**config.mk**
```make
export PLATFORM = ihp-sg13g2
export DESIGN_NAME = logic_unit_pipe_flat
export DESIGN_NICKNAME = d
export VERILOG_FILES = /design/src/rtl/logic_unit_pipe_if.sv /design/src/rtl/logic_unit_pipe.sv /design/src/flat_wrapper.sv
export SDC_FILE = /design/constraint.sdc
export NUM_CORES = 1
export LEC_CHECK = 0
export ABC_AREA = 1
export BUFFER_PORTS_ARGS = -buffer_cell sg13g2_buf_2
export CAP_MARGIN = 20
export CORE_AREA = 35 35 120 123
export CTS_BUF_LIST = sg13g2_buf_4
export DETAILED_ROUTE_END_ITERATION = 8
export DIE_AREA = 0 0 155 158
export PLACE_DENSITY = 0.74
export SYNTH_ARGS = -nofsm -noshare
export SYNTH_HDL_FRONTEND = slang
export SYNTH_SLANG_ARGS = --single-unit
```
**constraint.sdc**
```tcl
create_clock -name clk_in -period 3 [get_ports clk_in]
set_clock_uncertainty 0.05 [all_clocks]
set_input_delay 0.15 -clock clk_in [delete_from_list [all_inputs] [get_ports clk_in]]
set_output_delay 0.15 -clock clk_in [all_outputs]
set_load 0.005 [all_outputs]
```
**src/rtl/logic_unit_pipe_if.sv**
```systemverilog
// Streaming operand/result bus for logic_unit_pipe: operand handshake in,
// result handshake out, plus the transfer counter and result flags.
interface logic_unit_pipe_if #(
  parameter int unsigned WIDTH   = 8,
  parameter int unsigned COUNT_W = 16
);
  logic               valid_in;
  logic               ready_out;
  logic [WIDTH-1:0]   a_in;
  logic [WIDTH-1:0]   b_in;
  logic [2:0]         opcode_in;
  logic [WIDTH-1:0]   result_out;
  logic               valid_out;
  logic               ready_in;
  logic [COUNT_W-1:0] count_out;
  logic               zero_out;
  logic               parity_out;

  // Producer/consumer side
  modport master (
    output valid_in, a_in, b_in, opcode_in, ready_in,
    input  ready_out, result_out, valid_out, count_out, zero_out, parity_out
  );

  // Logic unit side
  modport slave (
    input  valid_in, a_in, b_in, opcode_in, ready_in,
    output ready_out, result_out, valid_out, count_out, zero_out, parity_out
  );
endinterface

```
**src/rtl/logic_unit_pipe.sv**
```systemverilog
// Pipelined 8-op bitwise logic unit with STAGES valid/ready register slices.
// Define LU_FLAGS_EN to carry zero/parity flags alongside each result.
module logic_unit_pipe #(
  parameter int unsigned WIDTH   = 8,
  parameter int unsigned STAGES  = 2,
  parameter int unsigned COUNT_W = 16
) (
  input logic               clk_in,
  input logic               reset_in,
  logic_unit_pipe_if.slave  bus
);

  localparam int unsigned LAST = STAGES - 1;

  typedef enum logic [2:0] {
    OP_AND  = 3'b000,
    OP_OR   = 3'b001,
    OP_XOR  = 3'b010,
    OP_NOTA = 3'b011,
    OP_NAND = 3'b100,
    OP_NOR  = 3'b101,
    OP_XNOR = 3'b110,
    OP_PASA = 3'b111
  } op_e;

  logic [STAGES-1:0][WIDTH-1:0] data_q, data_d;
  logic [STAGES-1:0]            vld_q, vld_d;
  logic [COUNT_W-1:0]           count_q, count_d;

  logic [WIDTH-1:0]             alu_c;
  logic [STAGES:0]              load_c;
  logic [STAGES-1:0]            hand_c;
  logic                         in_xfer_c;

  // Operation decode on the raw operands
  always_comb begin
    alu_c = '0;
    case (op_e'(bus.opcode_in))
      OP_AND:  alu_c = bus.a_in & bus.b_in;
      OP_OR:   alu_c = bus.a_in | bus.b_in;
      OP_XOR:  alu_c = bus.a_in ^ bus.b_in;
      OP_NOTA: alu_c = ~bus.a_in;
      OP_NAND: alu_c = ~(bus.a_in & bus.b_in);
      OP_NOR:  alu_c = ~(bus.a_in | bus.b_in);
      OP_XNOR: alu_c = ~(bus.a_in ^ bus.b_in);
      OP_PASA: alu_c = bus.a_in;
      default: alu_c = '0;
    endcase
  end

  // Backpressure chain: load_c[STAGES] is the downstream sink, so a stage can
  // load whenever it is empty or is emptying into a stage that loads.
  always_comb begin
    load_c         = '0;
    hand_c         = '0;
    load_c[STAGES] = bus.ready_in;
    for (int k = int'(STAGES) - 1; k >= 0; k--) begin
      hand_c[k] = vld_q[k] && load_c[k+1];
      load_c[k] = !vld_q[k] || hand_c[k];
    end
    in_xfer_c = bus.valid_in && load_c[0];
  end

  // Stage advance and transfer counter
  always_comb begin
    vld_d   = vld_q;
    data_d  = data_q;
    count_d = count_q;
    if (load_c[0]) begin
      vld_d[0] = in_xfer_c;
      if (in_xfer_c) data_d[0] = alu_c;
    end
    for (int k = 1; k < int'(STAGES); k++) begin
      if (load_c[k]) begin
        vld_d[k] = hand_c[k-1];
        if (hand_c[k-1]) data_d[k] = data_q[k-1];
      end
    end
    if (hand_c[LAST]) count_d = count_q + COUNT_W'(1);
  end

  always_ff @(posedge clk_in) begin
    if (reset_in) begin
      vld_q   <= '0;
      data_q  <= '0;
      count_q <= '0;
    end else begin
      vld_q   <= vld_d;
      data_q  <= data_d;
      count_q <= count_d;
    end
  end

`ifdef LU_FLAGS_EN
  logic [STAGES-1:0] zero_q, zero_d;
  logic [STAGES-1:0] par_q, par_d;

  // Flags are derived once at entry and then ride along with their result
  always_comb begin
    zero_d = zero_q;
    par_d  = par_q;
    if (in_xfer_c) begin
      zero_d[0] = (alu_c == '0);
      par_d[0]  = ^alu_c;
    end
    for (int k = 1; k < int'(STAGES); k++) begin
      if (load_c[k] && hand_c[k-1]) begin
        zero_d[k] = zero_q[k-1];
        par_d[k]  = par_q[k-1];
      end
    end
  end

  always_ff @(posedge clk_in) begin
    if (reset_in) begin
      zero_q <= '0;
      par_q  <= '0;
    end else begin
      zero_q <= zero_d;
      par_q  <= par_d;
    end
  end

  assign bus.zero_out   = zero_q[LAST];
  assign bus.parity_out = par_q[LAST];
`else
  assign bus.zero_out   = 1'b0;
  assign bus.parity_out = 1'b0;
`endif

  assign bus.ready_out  = load_c[0];
  assign bus.result_out = data_q[LAST];
  assign bus.valid_out  = vld_q[LAST];
  assign bus.count_out  = count_q;

endmodule

```
**src/flat_wrapper.sv**
```systemverilog
// flat-port wrapper written by rule: the top's interface ports become plain ports
module logic_unit_pipe_flat 
#(
  parameter int unsigned WIDTH   = 8,
  parameter int unsigned STAGES  = 2,
  parameter int unsigned COUNT_W = 16
)
  (clk_in, reset_in, bus_valid_in, bus_a_in, bus_b_in, bus_opcode_in, bus_ready_in, bus_ready_out, bus_result_out, bus_valid_out, bus_count_out, bus_zero_out, bus_parity_out);
  logic_unit_pipe_if #(.WIDTH(WIDTH), .COUNT_W(COUNT_W)) bus_i ();
  input logic clk_in;
  input logic reset_in;
  input wire logic [$bits(bus_i.valid_in)-1:0] bus_valid_in;
  input wire logic [$bits(bus_i.a_in)-1:0] bus_a_in;
  input wire logic [$bits(bus_i.b_in)-1:0] bus_b_in;
  input wire logic [$bits(bus_i.opcode_in)-1:0] bus_opcode_in;
  input wire logic [$bits(bus_i.ready_in)-1:0] bus_ready_in;
  output wire logic [$bits(bus_i.ready_out)-1:0] bus_ready_out;
  output wire logic [$bits(bus_i.result_out)-1:0] bus_result_out;
  output wire logic [$bits(bus_i.valid_out)-1:0] bus_valid_out;
  output wire logic [$bits(bus_i.count_out)-1:0] bus_count_out;
  output wire logic [$bits(bus_i.zero_out)-1:0] bus_zero_out;
  output wire logic [$bits(bus_i.parity_out)-1:0] bus_parity_out;
  assign bus_i.valid_in = bus_valid_in;
  assign bus_i.a_in = bus_a_in;
  assign bus_i.b_in = bus_b_in;
  assign bus_i.opcode_in = bus_opcode_in;
  assign bus_i.ready_in = bus_ready_in;
  assign bus_ready_out = bus_i.ready_out;
  assign bus_result_out = bus_i.result_out;
  assign bus_valid_out = bus_i.valid_out;
  assign bus_count_out = bus_i.count_out;
  assign bus_zero_out = bus_i.zero_out;
  assign bus_parity_out = bus_i.parity_out;
  logic_unit_pipe #(.WIDTH(WIDTH), .STAGES(STAGES), .COUNT_W(COUNT_W)) u_core (.clk_in(clk_in), .reset_in(reset_in), .bus(bus_i));
endmodule
```
# Word level (Yosys, flattened, before mapping)
# Index checks and enable logic that the tools add are counted.
# W data, S select, Z words.
classes:
  n_addsub: 1
  n_eq_ne: 7
  n_mux: 1
  bitwise: 7
  reduce_logical: 10
ops:
  columns: ["op", "n"]
  rows:
  - ["$pmux W8 S8", 1]
  - ["$not A8 Y8", 4]
  - ["$add A16 B1 Y16 const B", 1]
  - ["$eq A3 B3 Y1 const B", 4]
  - ["$and A8 B8 Y8", 1]
  - ["$or A8 B8 Y8", 1]
  - ["$xor A8 B8 Y8", 1]
  - ["$eq A3 B2 Y1 const B", 2]
  - ["$reduce_and A2 Y1", 2]
  - ["$eq A3 B1 Y1 const B", 1]
  - ["$logic_and A1 B1 Y1", 3]
  - ["$logic_not A3 Y1", 1]
  - ["$logic_not A1 Y1", 2]
  - ["$logic_or A1 B1 Y1", 2]
word_totals:
  regBits: 34
  inputBits: 23

# Depth between registers and ports, before layout
# Gate-level depths: netlist of run 1.
logic_depth:
  word_depth: 6
  depth_mapped: 9

# Worst setup path before layout of run 1
# Ideal clock, no wire load.
synth_timing:
  kind: "register to register"
  from: "register u_core.count_q[0], in the netlist u_core.bus.count_out[0]"
  to: "register u_core.count_q[15], in the netlist u_core.bus.count_out[15]"
  setup_ns: 0.120
  arrival_ns: 1.163
  required_time_ns: 2.830
  path_slack_ns: 1.667
  stages_incl_launch_ff: 10
  cell_sequence: "dfrbpq_1 > nand2_2 > nor3_2 > nand4_1 > nor3_2 > nand3_1 > nor3_2 > nand3_1 > nand2b_2 > nor2b_2"
synth_via:
  elab_chain_cells: 1
synth_rtl:
  columns: ["item", "line_no", "source"]
  rows:
  - ["start, declared", "logic_unit_pipe.sv:28", "logic [COUNT_W-1:0] count_q, count_d;"]
  - ["start signal, assigned", "logic_unit_pipe.sv:90", "count_q <= count_d;"]
  - ["$add A16 B1 Y16", "logic_unit_pipe.sv:79", "if (hand_c[LAST]) count_d = count_q + COUNT_W'(1);"]
# No other way between the ends.
# A chain may end at the register's enable or synchronous reset.

# Final worst setup path of run 1
# Same ends and word-level chain as after synthesis.

==> results of run 1 <==
-- power by group through the flow --
stage                     Sequential [mW]  Combinational (mW)  Clock [mW]
final                               0.640              0.0811       0.219
after floorplan                     0.645              0.0515           0
after CTS                           0.640              0.0812       0.228
after detailed placement            0.647              0.0808           0
after global routing                0.640              0.0932       0.246
after global placement              0.646              0.0794           0
-- state kept, by name, summed over array words and instances, names as in the netlist --
register	cells
u_core.data_q	8
u_core.bus.result_out	8
u_core.bus.count_out	16
u_core.vld_q	2
-- cells by family (layout without fill, tap and decap cells) --
kind of cell / after synthesis / count (layout)
buffers and inverters: 55 / 111
AO/OA/AOI/OAI: 60 / 60
flip-flops: 34 / 34
other: 2 / 36
XOR/XNOR: 1 / 1
AND/OR/NAND/NOR: 107 / 107
-- metrics by stage --
| step | worst slack (ns) | cells | total power, mW | util, % | hold WS (ns) |
|---|---|---|---|---|---|
| final | 1.48 | 349 | 0.940 | 60.3 | 0.0432 |
| after global routing | 1.34 | 349 | 0.980 | 60.3 | 0.0294 |
| after CTS | 1.50 | 349 | 0.948 | 60.3 | 0.0381 |
| after detailed placement | 1.51 | 334 | 0.727 | 58.0 | 0.228 |
| after global placement | 1.58 | 334 | 0.725 | 58.0 | 0.228 |
| after floorplan | 1.67 | 293 | 0.696 | - | 0.214 |
-- cells in the final DEF (no fill, tap or decap), types with 8 or more instances in the layout --
| cell | count |
|---|---|
| sg13g2_a22oi_1 | 8 |
| sg13g2_nand2_1 | 23 |
| sg13g2_nor3_1 | 19 |
| sg13g2_buf_4 | 9 |
| sg13g2_a21oi_1 | 26 |
| sg13g2_buf_1 | 9 |
| sg13g2_buf_2 | 48 |
| sg13g2_o21ai_1 | 26 |
| sg13g2_tiehi | 34 |
| sg13g2_dfrbpq_1 | 34 |
| sg13g2_inv_1 | 45 |
| sg13g2_nor2_1 | 46 |
-- per-layer routing --
metal,global-route usage [%],wire [um],vias to the layer above,part of all wire (%)
Metal1,-,-,995,-
Metal2,9.64,3640,779,51
Metal3,6.74,3390,14,48
Metal4,0,50,0,0.71
Metal5,0,0,-,0
-- path summary, 6_finish.rpt --
| kind | startpoint | endpoint | slack [ns] | cells after the start |
|---|---|---|---|---|
| worst max-delay path | u_core.bus.count_out[0] | u_core.bus.count_out[15] | 1.48 | 9 |
| worst min-delay path | reset_in | u_core.bus.count_out[1] | 0.04 | 2 |
| worst max register to register | u_core.bus.count_out[0] | u_core.bus.count_out[15] | 1.48 | 9 |
| worst min register to register | u_core.bus.result_out[2] | u_core.bus.result_out[2] | 0.23 | 2 |
-- area by class of cell --
class                           instances  area, um2
Timing Repair Buffer                   57        501
Clock buffer                            9        131
Multi-Input combinational cell        168       1460
Tie cell                               36        261
Sequential cell                        34       1670
Clock inverter                          6       32.7
Inverter                               39        212
Fill cell                             415       2800
==> reports/summary.txt, run 1 <==
=======================================================================================
Sink Count                                                                           34
Die width                                                                        155 um
Post-layout instance area                                                      4260 um2
Critical-path cell with the highest stage delay                            sg13g2_dfrbpq_1
DPL Wire Length                                                                 5820 um
Sequential group share of total power                                             68.0%
Cell occurring most often along the worst timing path                      sg13g2_nor3_2
Number of buffers inserted by post-CTS setup repair                                   0
I/O pin cnt                                                                          51
Ant. Diodes                                                                           0
Buffer depth of the longest clock path                                                2
Rows                                                                                 22
Setup crit start kind                                                              flop
Largest net degree at the start of global routing                                     9
Reported net switching power                                                   0.159 mW
YS warnings                                                                           1
Number of violations reported at the end of detailed-routing iteration 0            130
Number of instances in the synthesized netlist                                      259
Switching Fraction                                                                17.0%
Combinational family with the most area after synthesis                    simple AND/OR/NAND/NOR gates
Compound-gate portion of the synthesized area                                     16.1%
Number of violations of the max-capacitance limit                                     0
Number of clock buffers inserted by TritonCTS                                         9
TritonCTS clock tree                                                              built
Overall die area                                                             24,500 um2
Transition time at the pin with the least slew margin                          0.553 ns
Netlist area before placement                                                  3470 um2
DRC violations left                                                                   0
Count of instances resized after the clock tree is built                              0
Post-synthesis register bit count                                                    34
Combinational fraction of design power                                             8.6%
Most numerous cell in the Yosys netlist                                    sg13g2_nor2_1
Slowest Stage Delay on Critical Path                                            0.22 ns
Internal power consumption                                                     0.780 mW
Proportion of netlist area held by the largest area contributor                   48.0%
CTS root buf                                                               sg13g2_buf_4
Max-fanout violation count                                                            0
Most instantiated cells after synthesis                                    sg13g2_nor2_1 (46), sg13g2_inv_1 (39), sg13g2_dfrbpq_1 (34)
Maximum achievable frequency                                                  0.657 GHz
Initial Utilization                                                               49.1%
GRT overflow                                                                          0
Maximum level of the CTS H-tree                                                       3
Quantity of hold-fixing buffers added after cts                                       0
Most area-hungry cell type in the Yosys netlist                            sg13g2_dfrbpq_1
Placed Area                                                                    4100 um2
Min-Delay Path Class                                                       input pin to flop
Most used flip-flop cell after synthesis                                   sg13g2_dfrbpq_1
CP Max Fanout                                                                         4
Final cycle utilization of the critical path                                      50.7%
Share of power burned in the clock network                                        23.3%
Global-route wire length before repair                                        10,700 um
Via count of the first global-routing pass                                        1,729
Vias/cell                                                                          5.12
Via count                                                                         1,788
RePlAce Congestion                                                                0.506
Maximum VDD drop                                                                1.81 mV
Sort of element at the end of the critical path                                    flop
Insertion delay to the later sink of the worst-skew pair                        0.22 ns
Clock transition at the registers of the reported paths                         0.04 ns
Leakage power total                                                              187 nW
Proportion of synthesized area in mux cells                                          0%
Number of endpoints failing setup at the final stage                                  0
Routed length per instance                                                      20.3 um
Sequence of cells on the critical path                                     nand2_2 > nor3_2 > nand4_1 > nor3_2 > nand3_1 > nor3_2 > nand3_1 > nand2b_2 > nor2b_2
Number of nets in the final layout                                                  368
Startpoint-to-endpoint class of the critical path                          flop to flop
RSZ-0062 raised after global routing                                                 no
Number of distinct standard cells referenced by the synthesized netlist              21
Synthesized-area fraction occupied by xor and xnor cells                         0.419%
Routed WL                                                                       7080 um
Portion of the post-synthesis area used by sequential elements                    48.0%
Number of antenna violations at the first check in global routing                     0
Simple-gate portion of the synthesized area                                       25.5%
Tap cell instance count                                                               0
Gate family responsible for the most delay along the worst path            simple AND/OR/NAND/NOR gates
Vert. Die Dim                                                                    158 um
Avg Cell Area, Syn                                                             13.4 um2
Worst slew margin relative to its limit                                           77.9%
Leading post-synthesis cells by cell area                                  sg13g2_dfrbpq_1 (48%), sg13g2_nor2_1 (9.6%), sg13g2_a21oi_1 (6.8%)
PwrDens                                                                      221 nW/um2
Worst Path Required                                                             3.05 ns
Overall fraction of global-route tracks in use                                    4.01%
Final period demand of the worst path                                           1.52 ns
Number of buffer cells added on primary ports                                        48
Area overhead of the layout relative to synthesis                                 22.9%
Data arrival, critical path                                                     1.57 ns
Outcome                                                                    finished, final reports clean
First-pass iteration count of the detailed router                                     6
Number of pins with negative max-slew slack in the final report                       0
Final hold violation count                                                            0
Antenna-violating nets left                                                           0
Final total negative setup slack                                                   0 ns
Core Area                                                                      7070 um2
Fraction of final layout cells sized beyond drive strength 1                      18.3%
Count of buffering cells on the critical path with inverters included                 0
=======================================================================================
No activity file was read; power rests on OpenSTA's default activity.
==> run 2: changes to the inputs <==
Settings changed: ABC_AREA 1 to 0, CORE_AREA 35 35 120 123 to 35 35 122 125, DIE_AREA 0 0 155 158 to 0 0 157 160, PLACE_DENSITY 0.74 to 0.76.
Clock period 3 ns to 1.25 ns, I/O delays scaled along.
==> reports/summary.txt, run 2 <==
=======================================================================================
Antenna-violating nets left                                                           0
Via count                                                                         1,642
Setup crit start kind                                                              flop
Maximum VDD drop                                                                2.79 mV
Minimum setup slack after placement                                           0.0377 ns
Min-Delay Path Class                                                       input pin to flop
Data arrival, critical path                                                     1.18 ns
Sort of element at the end of the critical path                                    flop
Critical-path cell with the highest stage delay                            sg13g2_dfrbpq_1
Count of instances resized after the clock tree is built                              0
Global-route wire length before repair                                        10,400 um
Via count of the first global-routing pass                                        1,656
Number of instances in the synthesized netlist                                      227
Insertion delay to the later sink of the worst-skew pair                        0.22 ns
Final hold violation count                                                            0
Final period demand of the worst path                                           1.13 ns
RePlAce Congestion                                                                0.499
Number of pins with negative max-slew slack in the final report                       0
Most frequent standard cell in the layout excluding fill and tap cells     sg13g2_buf_2
Vert. Die Dim                                                                    160 um
Switching Fraction                                                                16.2%
DRC violations left                                                                   0
Sequence of cells on the critical path                                     and4_2 > nand3_1 > buf_4 > nor3_2 > mux2_1
Final cycle utilization of the critical path                                      90.5%
Number of endpoints failing setup at the final stage                                  0
Most numerous cell in the Yosys netlist                                    sg13g2_dfrbpq_1
Overall die area                                                             25,100 um2
Worst Path Required                                                             1.30 ns
Worst reg2reg path startpoint                                              u_core.bus.count_out[3]
Vias/cell                                                                          5.16
Gate family responsible for the most delay along the worst path            simple AND/OR/NAND/NOR gates
Reported net switching power                                                   0.361 mW
Final total negative setup slack                                                   0 ns
Max reg flops                                                                        16
Worst Reg2Reg Path Length in Cells                                                    5
Destination of the worst register-to-register timing path                  u_core.bus.count_out[13]
Depth of the critical timing path with buffers and inverters included                 5
Count of buffering cells on the critical path with inverters included                 1
Share of power burned in the clock network                                        23.9%
Startpoint-to-endpoint class of the critical path                          flop to flop
Metal3 routed wirelength                                                        3030 um
Proportion of netlist area held by the largest area contributor                   46.0%
Number of buffer cells added on primary ports                                        48
Critical Path End                                                          u_core.bus.count_out[13]
Portion of the post-synthesis area used by sequential elements                    46.0%
Number of distinct standard cells referenced by the synthesized netlist              27
Netlist area before placement                                                  3620 um2
First-pass iteration count of the detailed router                                     4
Filler Cells Inserted                                                               423
Post-route worst setup slack                                                   0.119 ns
Detail Route Metal4 WL                                                            29 um
Outcome                                                                    finished, final reports clean
Number of violations of the max-capacitance limit                                     0
Combinational fraction of design power                                             7.8%
Clock transition at the registers of the reported paths                         0.04 ns
Post-synthesis register bit count                                                    34
Most frequent cells in the layout                                          sg13g2_buf_2 (48), sg13g2_dfrbpq_1 (34), sg13g2_tiehi (34)
Most instantiated cells after synthesis                                    sg13g2_dfrbpq_1 (34), sg13g2_nand2_1 (25), sg13g2_a21oi_1 (21), sg13g2_buf_1 (21), sg13g2_nor2_1 (16)
Internal power consumption                                                      1.87 mW
Fraction of final layout cells sized beyond drive strength 1                      19.2%
Number of clock buffers inserted by TritonCTS                                         9
Slowest Stage Delay on Critical Path                                            0.23 ns
Overall fraction of global-route tracks in use                                    3.78%
Maximum level of the CTS H-tree                                                       3
Routed length per instance                                                      22.7 um
R2r setup slk                                                                   0.12 ns
Ant. Diodes                                                                           0
Leading post-synthesis cells by cell area                                  sg13g2_dfrbpq_1 (46%), sg13g2_nand3b_1 (5.3%), sg13g2_a21oi_1 (5.3%)
Buffer depth of the longest clock path                                                2
Leakage power total                                                              212 nW
CTS root buf                                                               sg13g2_buf_4
RSZ-0062 raised after global routing                                                 no
Sink Count                                                                           34
Tap cell instance count                                                               0
Maximum achievable frequency                                                  0.884 GHz
Sequential group share of total power                                             68.3%
Area overhead of the layout relative to synthesis                                 22.4%
Metal2 wire length                                                              4160 um
Max-fanout violation count                                                            0
Die width                                                                        157 um
Number of nets in the final layout                                                  337
Rows                                                                                 23
Routed WL                                                                       7220 um
Most used flip-flop cell after synthesis                                   sg13g2_dfrbpq_1
Startpoint of the worst setup timing path                                  u_core.bus.count_out[3]
Initial Utilization                                                               47.9%
Worst slew margin relative to its limit                                           92.0%
YS warnings                                                                           1
I/O pin cnt                                                                          51
TritonCTS clock tree                                                              built
PwrDens                                                                      504 nW/um2
DPL Wire Length                                                                 5800 um
Core Area                                                                      7550 um2
CP Max Fanout                                                                         5
Avg Cell Area, Syn                                                             15.9 um2
GRT overflow                                                                          0
Largest net degree at the start of global routing                                     9
Number of antenna violations at the first check in global routing                     0
Most area-hungry cell type in the Yosys netlist                            sg13g2_dfrbpq_1
Transition time at the pin with the least slew margin                          0.201 ns
Number of violations reported at the end of detailed-routing iteration 0             87
=======================================================================================
run 2: cell count changes in the layout (fill, tap and decap cells not counted), moves of 8 or more:
cell,delta
sg13g2_mux2_1,+9
sg13g2_xor2_1,+9
sg13g2_o21ai_1,-16
sg13g2_nand3b_1,+15
sg13g2_nor2_1,-30
sg13g2_a21o_1,+14
sg13g2_nor3_1,-17
sg13g2_a22oi_1,-8
sg13g2_inv_1,-33
run 2: timing repair:
item                                    CTS  global route
endpoints found under the hold margin     1             0
hold buffers                              1             0
endpoints found under the setup margin    0             9
setup buffers                             0             2
run 2: through the flow:
step	area (um2)	cells	hold WS, ns	util, %	power [mW]
floorplan	3860	261	0.116	-	1.65
global placement	4220	300	0.208	55.8	1.71
detailed placement	4220	300	0.208	55.8	1.71
CTS	4400	316	0.0564	58.2	2.25
global route	4430	318	0.0573	58.6	2.32
finish	4430	318	0.0616	58.6	2.23
run 2: cell families (layout without fill, tap and decap cells):
family | after synthesis | count (layout) | share of synthesized area, %
DFF | 34 | 34 | 46.0
muxes | 9 | 9 | 4.51
and+or+nand+nor | 97 | 97 | 25.8
other | 2 | 36 | 0.401
buffers and inverters | 28 | 85 | 5.77
AOI/OAI and AO/OA | 45 | 45 | 12.7
xor gates and xnor gates | 12 | 12 | 4.81
run 2: power by group through the flow:
stage / clock (mW) / combinational, mW / sequential (mW)
2_1_floorplan: 0 / 0.113 / 1.54
3_3_place_gp: 0 / 0.166 / 1.54
3_5_place_dp: 0 / 0.169 / 1.54
4_1_cts: 0.551 / 0.172 / 1.52
5_1_grt: 0.605 / 0.195 / 1.52
6_report: 0.533 / 0.175 / 1.52
run 2: final cells by class:
type	count	area [um2]	share of cell area (%)
Multi-Input combinational cell	163	1730	39.1
Sequential cell	34	1670	37.6
Timing Repair Buffer	64	575	13.0
Tie cell	36	261	5.90
Clock buffer	9	131	2.95
Clock inverter	6	32.7	0.738
Inverter	6	32.7	0.738
run 2: metal layers:
metal,share of wire [%],up-vias,track usage (%)
Metal3,42,8,5.80
Metal5,0,-,0
Metal2,58,697,9.65
Metal4,0.40,0,0
Metal1,-,937,-
run 2: worst reg2reg max path: stages (launching register included):
cell and delay (ns):
sg13g2_dfrbpq_1 0.23, sg13g2_and4_2 0.23, sg13g2_nand3_1 0.13, sg13g2_buf_4 0.12
sg13g2_nor3_2 0.09, sg13g2_mux2_1 0.17
run 2: how the worst min path moves through the flow:
stage	from	to	cells after the start
2_1_floorplan	bus_valid_in	u_core.vld_q[0]	2
3_3_place_gp	bus_valid_in	u_core.vld_q[0]	3
3_5_place_dp	bus_valid_in	u_core.vld_q[0]	3
4_1_cts	bus_ready_in	u_core.bus.count_out[0]	4
5_1_grt	bus_ready_in	u_core.bus.count_out[0]	4
6_report	bus_ready_in	u_core.bus.count_out[0]	4
==> run 3: changes to the inputs <==
Settings changed: ABC_AREA 0 to 1, CAP_MARGIN 20 to 40, CORE_AREA 35 35 122 125 to 35 35 120 123, DIE_AREA 0 0 157 160 to 0 0 155 158, PLACE_DENSITY 0.76 to 0.77.
==> reports/summary.txt, run 3 (synthesized netlist as in run 1, its figures left out) <==
=======================================================================================
Outcome                                                                    finished, violations left
Violated checks                                                            setup timing
Setup crit start kind                                                              flop
Critical-path cell with the highest stage delay                            sg13g2_dfrbpq_2
CTS root buf                                                               sg13g2_buf_4
Gate family responsible for the most delay along the worst path            simple AND/OR/NAND/NOR gates
Rows                                                                                 22
Number of instances in the placed design                                            346
TritonCTS clock tree                                                              built
Maximum VDD drop                                                                2.57 mV
Tap cell instance count                                                               0
Via count of the first global-routing pass                                        1,841
Fraction of final layout cells sized beyond drive strength 1                      20.1%
Global-route layer with the greatest usage                                       Metal2
Buffer depth of the longest clock path                                                2
Worst reg2reg path startpoint                                              u_core.bus.count_out[1]
Antenna-violating nets left                                                           0
Post-route worst setup slack                                                 -0.0659 ns
Area overhead of the layout relative to synthesis                                 28.8%
Count of non-filler cells in the finished layout                                    369
Leakage power total                                                              179 nW
Number of clock buffers inserted by TritonCTS                                         9
Die width                                                                        155 um
Clock transition at the registers of the reported paths                         0.04 ns
Transition time at the pin with the least slew margin                          0.232 ns
I/O pin cnt                                                                          51
Count of buffering cells on the critical path with inverters included                 0
Worst Reg2Reg Path Length in Cells                                                    9
First-pass iteration count of the detailed router                                     4
Number of antenna violations at the first check in global routing                     0
Sort of element at the end of the critical path                                    flop
Metal2 GRT Util                                                                   9.70%
Area taken by flip-flops and latches                                           1670 um2
Min-Delay Path Class                                                       input pin to flop
Startpoint of the worst setup timing path                                  u_core.bus.count_out[1]
Core Area                                                                      7070 um2
Worst slew margin relative to its limit                                           90.8%
Footprint of the multi-input gates                                             1500 um2
Number of pins with negative max-slew slack in the final report                       0
Vias/cell                                                                          4.98
Max-fanout violation count                                                            0
Destination of the worst register-to-register timing path                  u_core.bus.count_out[15]
Most frequent cells in the layout                                          sg13g2_buf_2 (49), sg13g2_inv_1 (45), sg13g2_nor2_1 (44)
Number of nets in the final layout                                                  387
Depth of the critical timing path with buffers and inverters included                 9
Startpoint-to-endpoint class of the critical path                          flop to flop
Routed WL                                                                       7290 um
Insertion delay to the later sink of the worst-skew pair                        0.22 ns
Ant. Diodes                                                                           0
Initial Utilization                                                               49.1%
Global-route wire length before repair                                        11,000 um
Data arrival, critical path                                                     1.36 ns
RSZ-0062 raised after global routing                                                yes
Cell occurring most often along the worst timing path                      sg13g2_nor3_2
Final hold violation count                                                            0
R2r setup slk                                                                  -0.07 ns
Overall fraction of global-route tracks in use                                    3.99%
Number of endpoints failing setup at the final stage                                  4
Metal4 track demand over resource                                                    0%
Maximum level of the CTS H-tree                                                       3
Routed length per instance                                                      19.8 um
Vert. Die Dim                                                                    158 um
Global Route Metal3 Usage                                                         6.59%
PwrDens                                                                      508 nW/um2
Post-Route Hold Slack                                                         0.0451 ns
DPL Wire Length                                                                 5930 um
Sequence of cells on the critical path                                     nand2_2 > nor3_2 > nand4_1 > nor3_2 > nand3_1 > nor3_2 > nand3_1 > nand2b_2 > nor2b_2
Most frequent standard cell in the layout excluding fill and tap cells     sg13g2_buf_2
Final period demand of the worst path                                           1.32 ns
Filler Cells Inserted                                                               394
RePlAce Congestion                                                                0.505
Via count                                                                         1,836
Worst Path Required                                                             1.30 ns
CP Max Fanout                                                                         3
Number of buffer cells added on primary ports                                        48
Maximum achievable frequency                                                  0.760 GHz
GRT overflow                                                                          0
Sink Count                                                                           34
Number of violations of the max-capacitance limit                                     0
Critical Path End                                                          u_core.bus.count_out[15]
Number of violations reported at the end of detailed-routing iteration 0            119
Slowest Stage Delay on Critical Path                                            0.20 ns
Largest net degree at the start of global routing                                     9
Max reg flops                                                                        16
DRC violations left                                                                   0
Overall die area                                                             24,500 um2
Final cycle utilization of the critical path                                       105%
=======================================================================================
run 3: report_power, final:
part	total, mW	switching (mW)	internal, mW
sequential	1.53	0.0128	1.52
clock	0.532	0.252	0.280
combinational	0.205	0.125	0.0803
total	2.27	0.389	1.88
run 3: area by class of cell:
cell class | count | share of cell area, %
clock buffer | 9 | 2.92
tie | 36 | 5.85
sequential | 34 | 37.4
timing repair buffer | 76 | 14.7
multi-input combinational | 168 | 33.5
inverter | 39 | 4.79
clock inverter | 7 | 0.853
run 3: timing repair:
action / 4_1_cts / 5_1_grt
pin swaps: 0 / 1
hold buffers: 2 / 0
resized for setup: 1 / 6
setup endpoints to repair: 3 / 7
setup buffers: 0 / 5
hold endpoints to repair: 3 / 0
run 3: worst min path at each step:
stage,start,end,depth (start not counted)
after global routing,reset_in,u_core.bus.count_out[15],4
after CTS,reset_in,u_core.bus.count_out[14],4
after floorplan,bus_valid_in,u_core.vld_q[0],2
after global placement,reset_in,u_core.vld_q[0],2
final,reset_in,u_core.bus.count_out[14],4
after detailed placement,reset_in,u_core.vld_q[0],2
run 3: through the flow:
step                       TNS, ns  power, mW  worst slack [ns]  instance area (um2)  utilization, %
final                       -0.123       2.27           -0.0659                 4470            63.2
after detailed placement   -0.0895       1.75           -0.0561                 4190            59.3
after global routing        -0.807       2.36            -0.192                 4470            63.2
after global placement    -0.00562       1.74          -0.00562                 4190            59.3
after CTS                  -0.0156       2.29           -0.0156                 4400            62.3
after floorplan            -0.0809       1.67           -0.0649                 3720               -
run 3: metal layers:
layer | routed length (um) | up-vias
Metal3 | 3320 | 27
Metal1 | - | 1038
Metal5 | 0 | -
Metal4 | 129 | 0
Metal2 | 3840 | 771
run 3: worst register-to-register path, stage delays in order (launching register included):
cell             delay (ns)
sg13g2_dfrbpq_2        0.20
sg13g2_nand2_2         0.06
sg13g2_nor3_2          0.10
sg13g2_nand4_1         0.16
sg13g2_nor3_2          0.11
sg13g2_nand3_1         0.15
sg13g2_nor3_2          0.11
sg13g2_nand3_1         0.13
sg13g2_nand2b_2        0.04
sg13g2_nor2b_2         0.09
